**config.mk**
```make
export PLATFORM = ihp-sg13g2
export DESIGN_NAME = reg_alu_seq
export DESIGN_NICKNAME = d
export VERILOG_FILES = /design/src/rtl/reg_alu_seq.sv
export SDC_FILE = /design/constraint.sdc
export NUM_CORES = 1
export LEC_CHECK = 0
export CAP_MARGIN = 20
export CORE_MARGIN = 20
export CORE_UTILIZATION = 50
export DETAILED_ROUTE_END_ITERATION = 6
export DONT_BUFFER_PORTS = 1
export MAX_ROUTING_LAYER = Metal4
export PLACE_DENSITY = 0.69
export SYNTH_ARGS = -nofsm -noshare
export SYNTH_HDL_FRONTEND = slang
export SYNTH_SLANG_ARGS = --single-unit
```
**constraint.sdc**
```tcl
create_clock -name clk -period 1.5 [get_ports clk]
set_input_delay 0.15 -clock clk [delete_from_list [all_inputs] [get_ports clk]]
set_output_delay 0.15 -clock clk [all_outputs]
set_load 0.02 [all_outputs]
```
**src/rtl/reg_alu_seq.sv**
```systemverilog
// reg_alu_seq: instruction sequencer driving a reg_alu register-file/ALU datapath
module reg_alu_seq (
  input  logic        clk,
  input  logic        reset,
  input  logic        instr_valid,
  output logic        instr_ready,
  input  logic [15:0] instr,
  output logic        rsp_valid,
  input  logic        rsp_ready,
  output logic [7:0]  rsp_data,
  output logic        carry_flag,
  output logic [7:0]  retired_count,
  output logic        rf_sel,
  output logic        rf_wr,
  output logic [1:0]  rf_op,
  output logic [2:0]  rf_rd_addr_a,
  output logic [2:0]  rf_rd_addr_b,
  output logic [2:0]  rf_wr_addr,
  output logic [7:0]  rf_d_in,
  input  logic [7:0]  rf_d_out_a,
  input  logic [7:0]  rf_d_out_b,
  input  logic        rf_cout
);
  typedef enum logic [1:0] {IDLE, READ, WRITE, RESP} state_t;
  localparam logic [1:0] K_LDI = 2'b00, K_ALU = 2'b01, K_RD = 2'b10, K_NOP = 2'b11;
  state_t state;
  logic [15:0] ir;
  logic [1:0] kind;
  logic is_alu, rd_phase;
  logic unused;
  assign kind = ir[15:14];
  assign is_alu = kind == K_ALU;
  assign rd_phase = state == READ || (state == WRITE && is_alu);
  assign unused = ^rf_d_out_b;
  always_ff @(posedge clk) begin
    if (reset) begin
      state <= IDLE;
      ir <= '0;
      rsp_data <= '0;
      carry_flag <= 1'b0;
      retired_count <= '0;
    end else begin
      case (state)
        IDLE: if (instr_valid) begin
          ir <= instr;
          state <= instr[15:14] == K_LDI ? WRITE : instr[15:14] == K_NOP ? IDLE : READ;
          if (instr[15:14] == K_NOP) retired_count <= retired_count + 8'd1;
        end
        READ: begin
          if (kind == K_RD) rsp_data <= rf_d_out_a;
          state <= kind == K_RD ? RESP : WRITE;
        end
        WRITE: begin
          if (is_alu) carry_flag <= rf_cout;
          retired_count <= retired_count + 8'd1;
          state <= IDLE;
        end
        RESP: if (rsp_ready) begin
          retired_count <= retired_count + 8'd1;
          state <= IDLE;
        end
        default: state <= IDLE;
      endcase
    end
  end
  assign instr_ready = state == IDLE;
  assign rsp_valid = state == RESP;
  // the write strobe is gated by reset so a write in flight never lands at the reset edge
  assign rf_wr = state == WRITE && !reset;
  assign rf_sel = state == WRITE && is_alu;
  assign rf_wr_addr = state != WRITE ? 3'd0 : is_alu ? ir[11:9] : ir[13:11];
  assign rf_d_in = state == WRITE && kind == K_LDI ? ir[7:0] : 8'd0;
  assign rf_rd_addr_a = rd_phase ? ir[8:6] : 3'd0;
  assign rf_rd_addr_b = rd_phase ? ir[5:3] : 3'd0;
  assign rf_op = rd_phase ? ir[13:12] : 2'd0;
endmodule

```
==> results of run 1 <==
==> stage by stage <==
step | setup slack, ns | area (um^2) | cells | util, %
6_report | 0.139 | 3630 | 258 | 60.6
5_1_grt | 0.0332 | 3630 | 258 | 60.6
4_1_cts | 0.136 | 3590 | 253 | 60.0
3_5_place_dp | 0.369 | 3400 | 237 | 56.8
3_3_place_gp | 0.413 | 3400 | 237 | 56.8
2_1_floorplan | 0.371 | 3420 | 240 | -
==> cell usage after synthesis, drive strengths merged, types with 2 or more instances <==
cell | n | share of area (%)
buf | 12 | 2.8
dfrbpq | 35 | 54
nor2b | 2 | 0.57
nand2b | 3 | 0.86
a221oi | 4 | 1.8
xnor2 | 3 | 1.4
a21o | 4 | 1.6
nand3 | 6 | 1.7
nor3 | 2 | 0.57
nand2 | 59 | 13
a21oi | 33 | 9.4
nor2 | 10 | 2.4
inv | 6 | 1.0
and2 | 19 | 5.4
==> per-layer routing <==
metal	GRT usage (%)	wire [um]	part of all wire (%)	vias up
Metal1	-	-	-	764
Metal2	17.3	3610	54	653
Metal3	9.89	2990	45	21
Metal4	0.101	94	1.4	0
Metal5	-	0	0	-
==> power by group <==
group | switching, W | total, W | internal (W)
Combinational | 0.0000772 | 0.000111 | 0.0000340
Sequential | 0.0000217 | 0.00133 | 0.00131
Clock | 0.000220 | 0.000450 | 0.000230
==> state kept, by name, summed over array words and instances (netlist names) <==
signal         flops
state              2
retired_count      8
ir                16
rsp_data           8
carry_flag         1
==> final timing paths <==
path | cells past startpoint | to | slack (ns)
worst min-delay path | 2 | ir[12] | 0.04
worst min register to register | 2 | ir[0] | 0.30
worst max-delay path | 4 | rf_rd_addr_b[2] | 0.14
worst max register to register | 5 | retired_count[5] | 0.30
==> cell type report <==
class	count	area share [%]
Timing Repair Buffer	16	3.70
Clock inverter	5	0.750
Sequential cell	35	47.3
Clock buffer	9	3.60
Tie cell	35	7.00
Multi-Input combinational cell	152	36.8
Inverter	6	0.900
==> what timing repair did <==
action / in CTS / in global routing
setup endpoints to repair: 0 / 0
hold buffers: 2 / 0
endpoints found under the hold margin: 26 / 0
setup buffers: 0 / 0
==> worst register-to-register path, stage delays in order, from the launching register on <==
cell and delay, ns:
dfrbpq_1 0.25, nand2_1 0.15, a221oi_1 0.22, buf_1 0.21, nand3_1 0.15, a21oi_1 0.09
==> cells by family after synthesis <==
logic type,count (synthesis)
AND/OR/NAND/NOR,105
multiplexers,1
XOR/XNOR,4
other,1
flip-flops,35
AO/OA/AOI/OAI,42
buffers and inverters,18
==> impl_metrics.py, run 1 <==
metrics = {
    "die": {
        "die-height_um": 120,
        "core-area_mm2": 0.00599,
        "die_x_um": 120,
        "io_pins": 77,
        "start_util_pct": 53.1,
        "die_area_mm2": 0.0143,
        "rows": 20,
        "nWellTaps": 0,
    },
    "timing": {
        "period_share_pct": 90.7,
        "timing.fmax_mhz": 735,
        "rsz0062_at_grt": "no",
        "final-setup-viol-count": 0,
        "hold_ws_ns": 0.0358,
        "fin_setup_tns_ns": 0,
        "fin_skew_ns": 0.00407,
        "slew_viol_final": 0,
        "tightest_slew_ns": 0.323,
        "period_needed_ns": 1.36,
        "hold_violations": 0,
        "relSlewSlack_pct": 87.1,
        "drv_fanout": 0,
    },
    "global_route": {
        "grt_pass1_wl_mm": 10.1,
        "grt_pass1_vias": 1417,
        "grtUsageTotal_pct": 9.18,
        "grt_max_degree": 27,
        "antenna_found_initial": 0,
        "grt-ovfl-total": 0,
    },
    "clock_network": {
        "cts_sinks": 35,
        "cts_resized": 0,
        "cts_tree": "done",
        "clock-root-buffer": "buf_4",
        "cts_max_level": 3,
        "cts_buffers": 9,
        "clk_pin_slew_worst_paths_ns": 0.04,
        "clock_latency_ns": 0.22,
        "cts_buffer_depth": 2,
    },
    "setup_path": {
        "worstSetupPathType": "reg2out",
        "critPathLaunch": "state[1]",
        "critPathMaxStageDelay_ns": 0.25,
        "r2r_start": "state[1]",
        "crit_path_end_kind": "output port",
        "arrival_ns": 1.21,
        "critPathBufInv": 0,
        "cp_slowest_cell": "dfrbpq_1",
        "cp_max_fo": 8,
        "crit_chain": "nand2b_1 > nor2_1 > a21o_1 > and2_1",
        "cp_top_family": "simple AND/OR/NAND/NOR gates",
        "cp-start-kind": "register",
        "required_ns": 1.35,
    },
    "routing": {
        "drtIter0Drc": 37,
        "wl_per_cell_um": 26.0,
        "drc": 0,
        "firstDrtPassIters": 4,
        "drt_wl_total_mm": 6.70,
        "vias_per_cell": 5.57,
        "final_antenna_net_count": 0,
        "via_count": 1438,
    },
    "job": {
        "maxCapViolations": 0,
    },
    "synthesis": {
        "synth-seq-area-share_pct": 54.0,
        "ys_types": 24,
        "synth_area_per_cell_um2": 15.4,
        "synth_compound_area_share_pct": 13.1,
        "ys.flop_type": "dfrbpq_1",
        "synth-seq-cells": 35,
        "netlist_instances": 206,
        "yosys.area_share.simple_pct": 26.4,
        "ys_warn_count": 1,
        "netlist_area_mm2": 0.00318,
        "synth_comb_area_leader": "simple AND/OR/NAND/NOR gates",
        "synthXorXnorAreaFrac_pct": 1.83,
        "synth_mux_area_share_pct": 0.571,
    },
    "cells_and_area": {
        "final_common_cell": "nand2_1",
        "drive_gt1_share_pct": 3.88,
        "final-seq-area_mm2": 0.00171,
        "syn_to_final_growth_pct": 14.2,
        "nFillCells": 344,
        "n_antenna_cell": 0,
        "final_cell_mix": "nand2_1, dfrbpq_1, tiehi",
        "final_nets": 292,
        "multi_input_area_mm2": 0.00133,
    },
    "pwr": {
        "ir_drop_mv": 2.99,
        "leakagePower_nw": 157,
        "powerDensity_mw_per_mm2": 521,
        "power_w": 0.00189,
    },
    "min_path": {
        "hp-class": "in2reg",
        "hold_path_startpoint": "instr[12]",
    },
    "placement": {
        "gp_congestion": 0.664,
        "dp_hpwl_mm": 5.06,
        "io_buffer_count": 0,
    },
    "status": {
        "status": "finished, final reports clean",
    },
}
(Power assumes the default switching activity.)
==> inputs of run 2 (changes only) <==
--- a/config.mk
+++ b/config.mk
@@ -7,11 +7,12 @@
 export LEC_CHECK = 0
 export CAP_MARGIN = 20
 export CORE_MARGIN = 20
-export CORE_UTILIZATION = 50
+export CORE_UTILIZATION = 45
 export DETAILED_ROUTE_END_ITERATION = 6
 export DONT_BUFFER_PORTS = 1
 export MAX_ROUTING_LAYER = Metal4
-export PLACE_DENSITY = 0.69
+export PLACE_DENSITY = 0.63
+export RECOVER_POWER = 50
 export SYNTH_ARGS = -nofsm -noshare
 export SYNTH_HDL_FRONTEND = slang
 export SYNTH_SLANG_ARGS = --single-unit
==> impl_metrics.py, run 2 (same netlist as run 1, synthesis figures left out) <==
metrics = {
    "cells_and_area": {
        "final-seq-area_mm2": 0.00171,
        "largest_reg_flops": 16,
        "regMostFlops": "ir",
        "n_antenna_cell": 0,
        "final_nets": 292,
        "final_cells": 258,
        "final_cell_area_mm2": 0.00363,
        "syn_to_final_growth_pct": 14.2,
        "final_cell_mix": "nand2_1, dfrbpq_1, tiehi",
        "nFillCells": 399,
        "drive_gt1_share_pct": 3.88,
        "final_common_cell": "nand2_1",
        "reg_top3": "ir (16), retired_count (8), rsp_data (8)",
        "multi_input_area_mm2": 0.00134,
    },
    "clock_network": {
        "cts_buffers": 9,
        "cts_tree": "done",
        "clock-root-buffer": "buf_4",
        "clock_latency_ns": 0.22,
        "clk_pin_slew_worst_paths_ns": 0.04,
        "cts_buffer_depth": 2,
        "cts_max_level": 3,
        "cts_sinks": 35,
    },
    "pwr": {
        "switching_share_pct": 16.7,
        "p_sw_w": 0.000316,
        "clkPwrFrac_pct": 23.9,
        "power.share.combinational_pct": 5.7,
        "powerDensity_mw_per_mm2": 519,
        "ir_drop_mv": 5.10,
        "power_w": 0.00188,
        "p_int_w": 0.00157,
        "leakagePower_nw": 195,
        "seqPwrFrac_pct": 70.3,
    },
    "setup_path": {
        "arrival_ns": 1.10,
        "cp-start-kind": "register",
        "cp_max_fo": 8,
        "ff2ff_setup_slack_ns": 0.29,
        "worstSetupPathType": "reg2out",
        "reg2reg_depth": 5,
        "r2r-end": "retired_count[4]",
        "crit_path_end_kind": "output port",
        "crit_end": "rf_rd_addr_b[2]",
        "critPathLaunch": "ir[15]",
        "r2r_start": "state[1]",
        "required_ns": 1.35,
    },
    "die": {
        "die_area_mm2": 0.0154,
        "rows": 21,
        "core-area_mm2": 0.00663,
        "io_pins": 77,
        "nWellTaps": 0,
        "die_x_um": 124,
        "start_util_pct": 47.9,
        "die-height_um": 124,
    },
    "timing": {
        "drv_fanout": 0,
        "fin_skew_ns": 0.00434,
        "relSlewSlack_pct": 86.1,
        "timing.final.ws_setup_ns": 0.247,
        "fin_setup_tns_ns": 0,
        "hold_violations": 0,
        "final-setup-viol-count": 0,
        "period_share_pct": 83.6,
        "period_needed_ns": 1.25,
        "slew_viol_final": 0,
        "timing.fmax_mhz": 798,
        "tightest_slew_ns": 0.347,
        "rsz0062_at_grt": "no",
    },
    "routing": {
        "final_antenna_net_count": 0,
        "firstDrtPassIters": 4,
        "drt_wl_total_mm": 6.38,
        "wl_per_cell_um": 24.7,
        "drc": 0,
        "drtIter0Drc": 44,
        "via_count": 1382,
        "vias_per_cell": 5.36,
    },
    "placement": {
        "gp_congestion": 0.633,
        "dpl_cell_area_mm2": 0.00340,
        "place_ws_ns": 0.307,
        "io_buffer_count": 0,
        "dp_hpwl_mm": 4.85,
        "dp.cells": 237,
    },
    "global_route": {
        "metal4_usage_pct": 0,
        "antenna_found_initial": 0,
        "grt_pass1_vias": 1396,
        "grt_max_degree": 34,
        "grt-ovfl-total": 0,
        "grt_util_metal2_pct": 15.5,
        "grt-busiest-layer": "Metal2",
        "use_metal3_pct": 8.93,
        "grtUsageTotal_pct": 8.21,
        "grt_pass1_wl_mm": 9.71,
    },
    "status": {
        "status": "finished, final reports clean",
    },
    "min_path": {
        "hp-class": "in2reg",
    },
    "job": {
        "maxCapViolations": 0,
    },
}
[run 2: changes by cell type in the layout (fill, tap and decap cells not counted)]
cell      before  now
nand2b_1       3    2
nor2_1         9   10
nand2b_2       0    1
nor2_2         1    0
[run 2: final cells by class]
cell class	instances	area share, %
clock buffer	9	3.60
clock inverter	5	0.750
inverter	6	0.900
multi-input combinational	152	36.8
sequential	35	47.3
tie	35	7.00
timing repair buffer	16	3.70
[run 2: how the worst min path moves through the flow]
stage,start,endpoint,slack (ns),cells after the start
floorplan,rf_cout,carry_flag,0.26,2
global placement,reset,rsp_data[1],0.22,1
detailed placement,reset,retired_count[5],0.22,1
CTS,instr[9],ir[9],0.03,2
global route,instr[9],ir[9],0.01,2
finish,instr[12],ir[12],0.03,2
[run 2: power groups by stage]
| stage | Combinational, W | Clock, W | Sequential, W |
|---|---|---|---|
| after floorplan | 0.0000838 | 0 | 0.00133 |
| after global placement | 0.0000940 | 0 | 0.00134 |
| after detailed placement | 0.0000946 | 0 | 0.00134 |
| after CTS | 0.000107 | 0.000466 | 0.00133 |
| after global routing | 0.000126 | 0.000500 | 0.00133 |
| final | 0.000108 | 0.000451 | 0.00133 |
[run 2: worst max-delay path, stage by stage, from the launching register on]
cell	delay, ns
dfrbpq_1	0.22
nand2b_1	0.18
nor2_1	0.11
a21o_1	0.18
and2_1	0.19
[run 2: what timing repair did]
item	CTS	global route
endpoints found under the hold margin	33	0
hold buffers	2	0
resized for setup	0	1
setup endpoints to repair	0	1
setup buffers	0	0
[run 2: routing by layer]
| layer | part of all wire, % | up-vias | routed length [um] |
|---|---|---|---|
| Metal1 | - | 774 | - |
| Metal5 | 0 | - | 0 |
| Metal4 | 0.66 | 0 | 42 |
| Metal3 | 44 | 10 | 2790 |
| Metal2 | 56 | 598 | 3550 |
[run 2: metrics by stage]
stage	util, %	hold slack [ns]
2_1_floorplan	-	0.256
3_3_place_gp	51.3	0.215
3_5_place_dp	51.3	0.216
4_1_cts	54.2	0.0252
5_1_grt	54.7	0.0129
6_report	54.7	0.0313
==> inputs of run 3 (changes only) <==
--- a/config.mk
+++ b/config.mk
@@ -5,13 +5,14 @@
 export SDC_FILE = /design/constraint.sdc
 export NUM_CORES = 1
 export LEC_CHECK = 0
+export ABC_AREA = 1
 export CAP_MARGIN = 20
 export CORE_MARGIN = 20
 export CORE_UTILIZATION = 45
 export DETAILED_ROUTE_END_ITERATION = 6
 export DONT_BUFFER_PORTS = 1
 export MAX_ROUTING_LAYER = Metal4
-export PLACE_DENSITY = 0.63
+export PLACE_DENSITY = 0.66
 export RECOVER_POWER = 50
 export SYNTH_ARGS = -nofsm -noshare
 export SYNTH_HDL_FRONTEND = slang
==> constraint.sdc (replaced) <==
create_clock -name clk -period 1 [get_ports clk]
set_input_delay 0.1 -clock clk [delete_from_list [all_inputs] [get_ports clk]]
set_output_delay 0.1 -clock clk [all_outputs]
set_load 0.02 [all_outputs]
==> impl_metrics.py, run 3 <==
metrics = {
    "timing": {
        "relSlewSlack_pct": 86.8,
        "timing.final.ws_setup_ns": -0.117,
        "rsz0062_at_grt": "yes",
        "tightest_slew_ns": 0.330,
        "period_share_pct": 112,
        "hold_violations": 0,
        "fin_skew_ns": 0.00438,
        "final-setup-viol-count": 28,
        "slew_viol_final": 0,
        "period_needed_ns": 1.12,
        "timing.fmax_mhz": 895,
        "drv_fanout": 0,
        "fin_setup_tns_ns": -2.33,
    },
    "setup_path": {
        "worstSetupPathType": "reg2reg",
        "critPathMaxStageDelay_ns": 0.19,
        "cp_max_fo": 6,
        "crit_path_end_kind": "register",
        "required_ns": 1.10,
        "arrival_ns": 1.22,
        "cp_common_cell": "nor2_2",
        "crit_chain": "buf_2 > buf_8 > nor2_2 > nand2b_1 > nand2_2 > nor2_2 > nand2_2 > nor2_2 > o21ai_1 > nor2b_1",
        "cp_slowest_cell": "dfrbpq_2",
        "cp-start-kind": "register",
    },
    "die": {
        "core-area_mm2": 0.00659,
        "io_pins": 77,
        "start_util_pct": 47.3,
        "die-height_um": 123,
        "die_x_um": 123,
        "nWellTaps": 0,
        "die_area_mm2": 0.0152,
        "rows": 21,
    },
    "global_route": {
        "antenna_found_initial": 0,
        "grt_pass1_vias": 1530,
        "grt_pass1_wl_mm": 10.2,
        "grt-ovfl-total": 0,
        "grt_max_degree": 9,
        "grtUsageTotal_pct": 8.72,
    },
    "cells_and_area": {
        "reg_top3": "ir (16), retired_count (8), rsp_data (8)",
        "final_cells": 310,
        "n_antenna_cell": 0,
        "final_cell_mix": "inv_1, tiehi, dfrbpq_1",
        "drive_gt1_share_pct": 26.8,
        "syn_to_final_growth_pct": 38.3,
        "final_nets": 344,
        "largest_reg_flops": 16,
        "regMostFlops": "ir",
        "final_common_cell": "inv_1",
    },
    "clock_network": {
        "cts_sinks": 35,
        "cts_tree": "done",
        "clk_pin_slew_worst_paths_ns": 0.04,
        "cts_max_level": 3,
        "cts_buffers": 9,
        "clock-root-buffer": "buf_4",
        "clock_latency_ns": 0.22,
        "cts_buffer_depth": 2,
    },
    "synthesis": {
        "synth-seq-area-share_pct": 55.0,
        "ys_warn_count": 1,
        "netlist_area_mm2": 0.00312,
        "yosysTopAreaCell": "dfrbpq_1",
        "synth_most_common_cell": "a21oi_1",
        "synth-seq-cells": 35,
        "synth_top_area_share_pct": 55.0,
        "netlist_top_cells_count": "a21oi_1, dfrbpq_1, inv_1",
        "ys_types": 17,
        "ys.flop_type": "dfrbpq_1",
        "synth_area_per_cell_um2": 14.8,
        "netlist_instances": 211,
        "synthTopCellsByArea": "dfrbpq_1, a21oi_1, o21ai_1",
    },
    "placement": {
        "gp_congestion": 0.690,
        "io_buffer_count": 0,
        "dp.cells": 282,
        "dp_hpwl_mm": 5.21,
        "place_ws_ns": 0.0460,
    },
    "pwr": {
        "power_w": 0.00310,
        "p_int_w": 0.00251,
        "switching_share_pct": 19.2,
        "powerDensity_mw_per_mm2": 720,
        "seqPwrFrac_pct": 65.2,
        "power.share.combinational_pct": 12.8,
        "clkPwrFrac_pct": 22.0,
        "p_sw_w": 0.000595,
        "leakagePower_nw": 168,
        "ir_drop_mv": 3.85,
    },
    "status": {
        "status": "complete, but fails checks",
        "violations": "negative setup slack",
    },
    "min_path": {
        "hp-class": "in2reg",
    },
    "routing": {
        "wl_metal2_mm": 4.07,
        "via_count": 1535,
        "wl_metal4_um": 63,
        "drc": 0,
        "firstDrtPassIters": 4,
        "vias_per_cell": 4.95,
        "wl_per_cell_um": 22.7,
        "drt_wl_total_mm": 7.04,
        "metal3_wirelength_mm": 2.91,
        "final_antenna_net_count": 0,
        "highest_layer": "Metal4",
        "drtIter0Drc": 60,
    },
    "job": {
        "maxCapViolations": 0,
    },
}
[run 3: cell types whose count changed in the layout (fill, tap and decap cells not counted), moves of 17 or more]
cell	previous run	this run
nand2_1	59	11
o21ai_1	1	32
inv_1	11	39
nor2_2	0	20
and2_1	19	0
buf_2	0	17
[run 3: layout make-up]
type	count	area, um^2
timing repair buffer	60	744
sequential	35	1720
inverter	37	210
clock inverter	5	27.2
fill	355	2280
multi-input combinational	129	1230
tie	35	254
clock buffer	9	131
[run 3: metrics by stage]
step	cell area [um^2]	util, %	hold slack (ns)
global route	4310	65.5	0.00107
detailed placement	3670	55.6	0.158
finish	4310	65.5	0.00995
floorplan	3370	-	0.153
global placement	3670	55.6	0.160
CTS	3940	59.8	0.000163
[run 3: metal layers]
metal	track usage, %	vias up
Metal4	0	0
Metal5	-	-
Metal1	-	863
Metal3	9.54	16
Metal2	16.4	656
[run 3: power by group through the flow]
stage	Clock [W]	Sequential (W)	Combinational [W]
finish	0.000683	0.00202	0.000397
global placement	0	0.00204	0.000257
global route	0.000756	0.00203	0.000438
detailed placement	0	0.00205	0.000265
floorplan	0	0.00205	0.000178
CTS	0.000696	0.00203	0.000291
[run 3: path summary, 6_finish.rpt]
check	startpoint	to	cells past startpoint	slack, ns
worst min-delay path	instr_valid	state[1]	2	0.01
worst max-delay path	state[1]	retired_count[6]	10	-0.12
worst max register to register	state[1]	retired_count[6]	10	-0.12
worst min register to register	ir[8]	ir[8]	2	0.31
[run 3: cell families (layout without fill, tap and decap cells)]
group           count (synthesis)  in the layout  share of synthesized area, %
flops                          35             35                          55.0
buf+inv                        46            111                          9.13
compound gates                 68             68                          19.8
other cells                     1             35                         0.233
simple gates                   61             61                          15.9
[run 3: what timing repair did]
item                                    4_1_cts  5_1_grt
endpoints found under the hold margin         5        0
setup buffers                                 4       10
endpoints found under the setup margin       20       41
hold buffers                                  1        0
pin swaps                                     4       15
resized for setup                            15       47
[run 3: critical path, delay by kind of cell (launching register included)]
family / cells / cell delay (ns)
compound gates: 1 / 0.07
flops: 1 / 0.19
simple gates: 7 / 0.57
buf+inv: 2 / 0.17
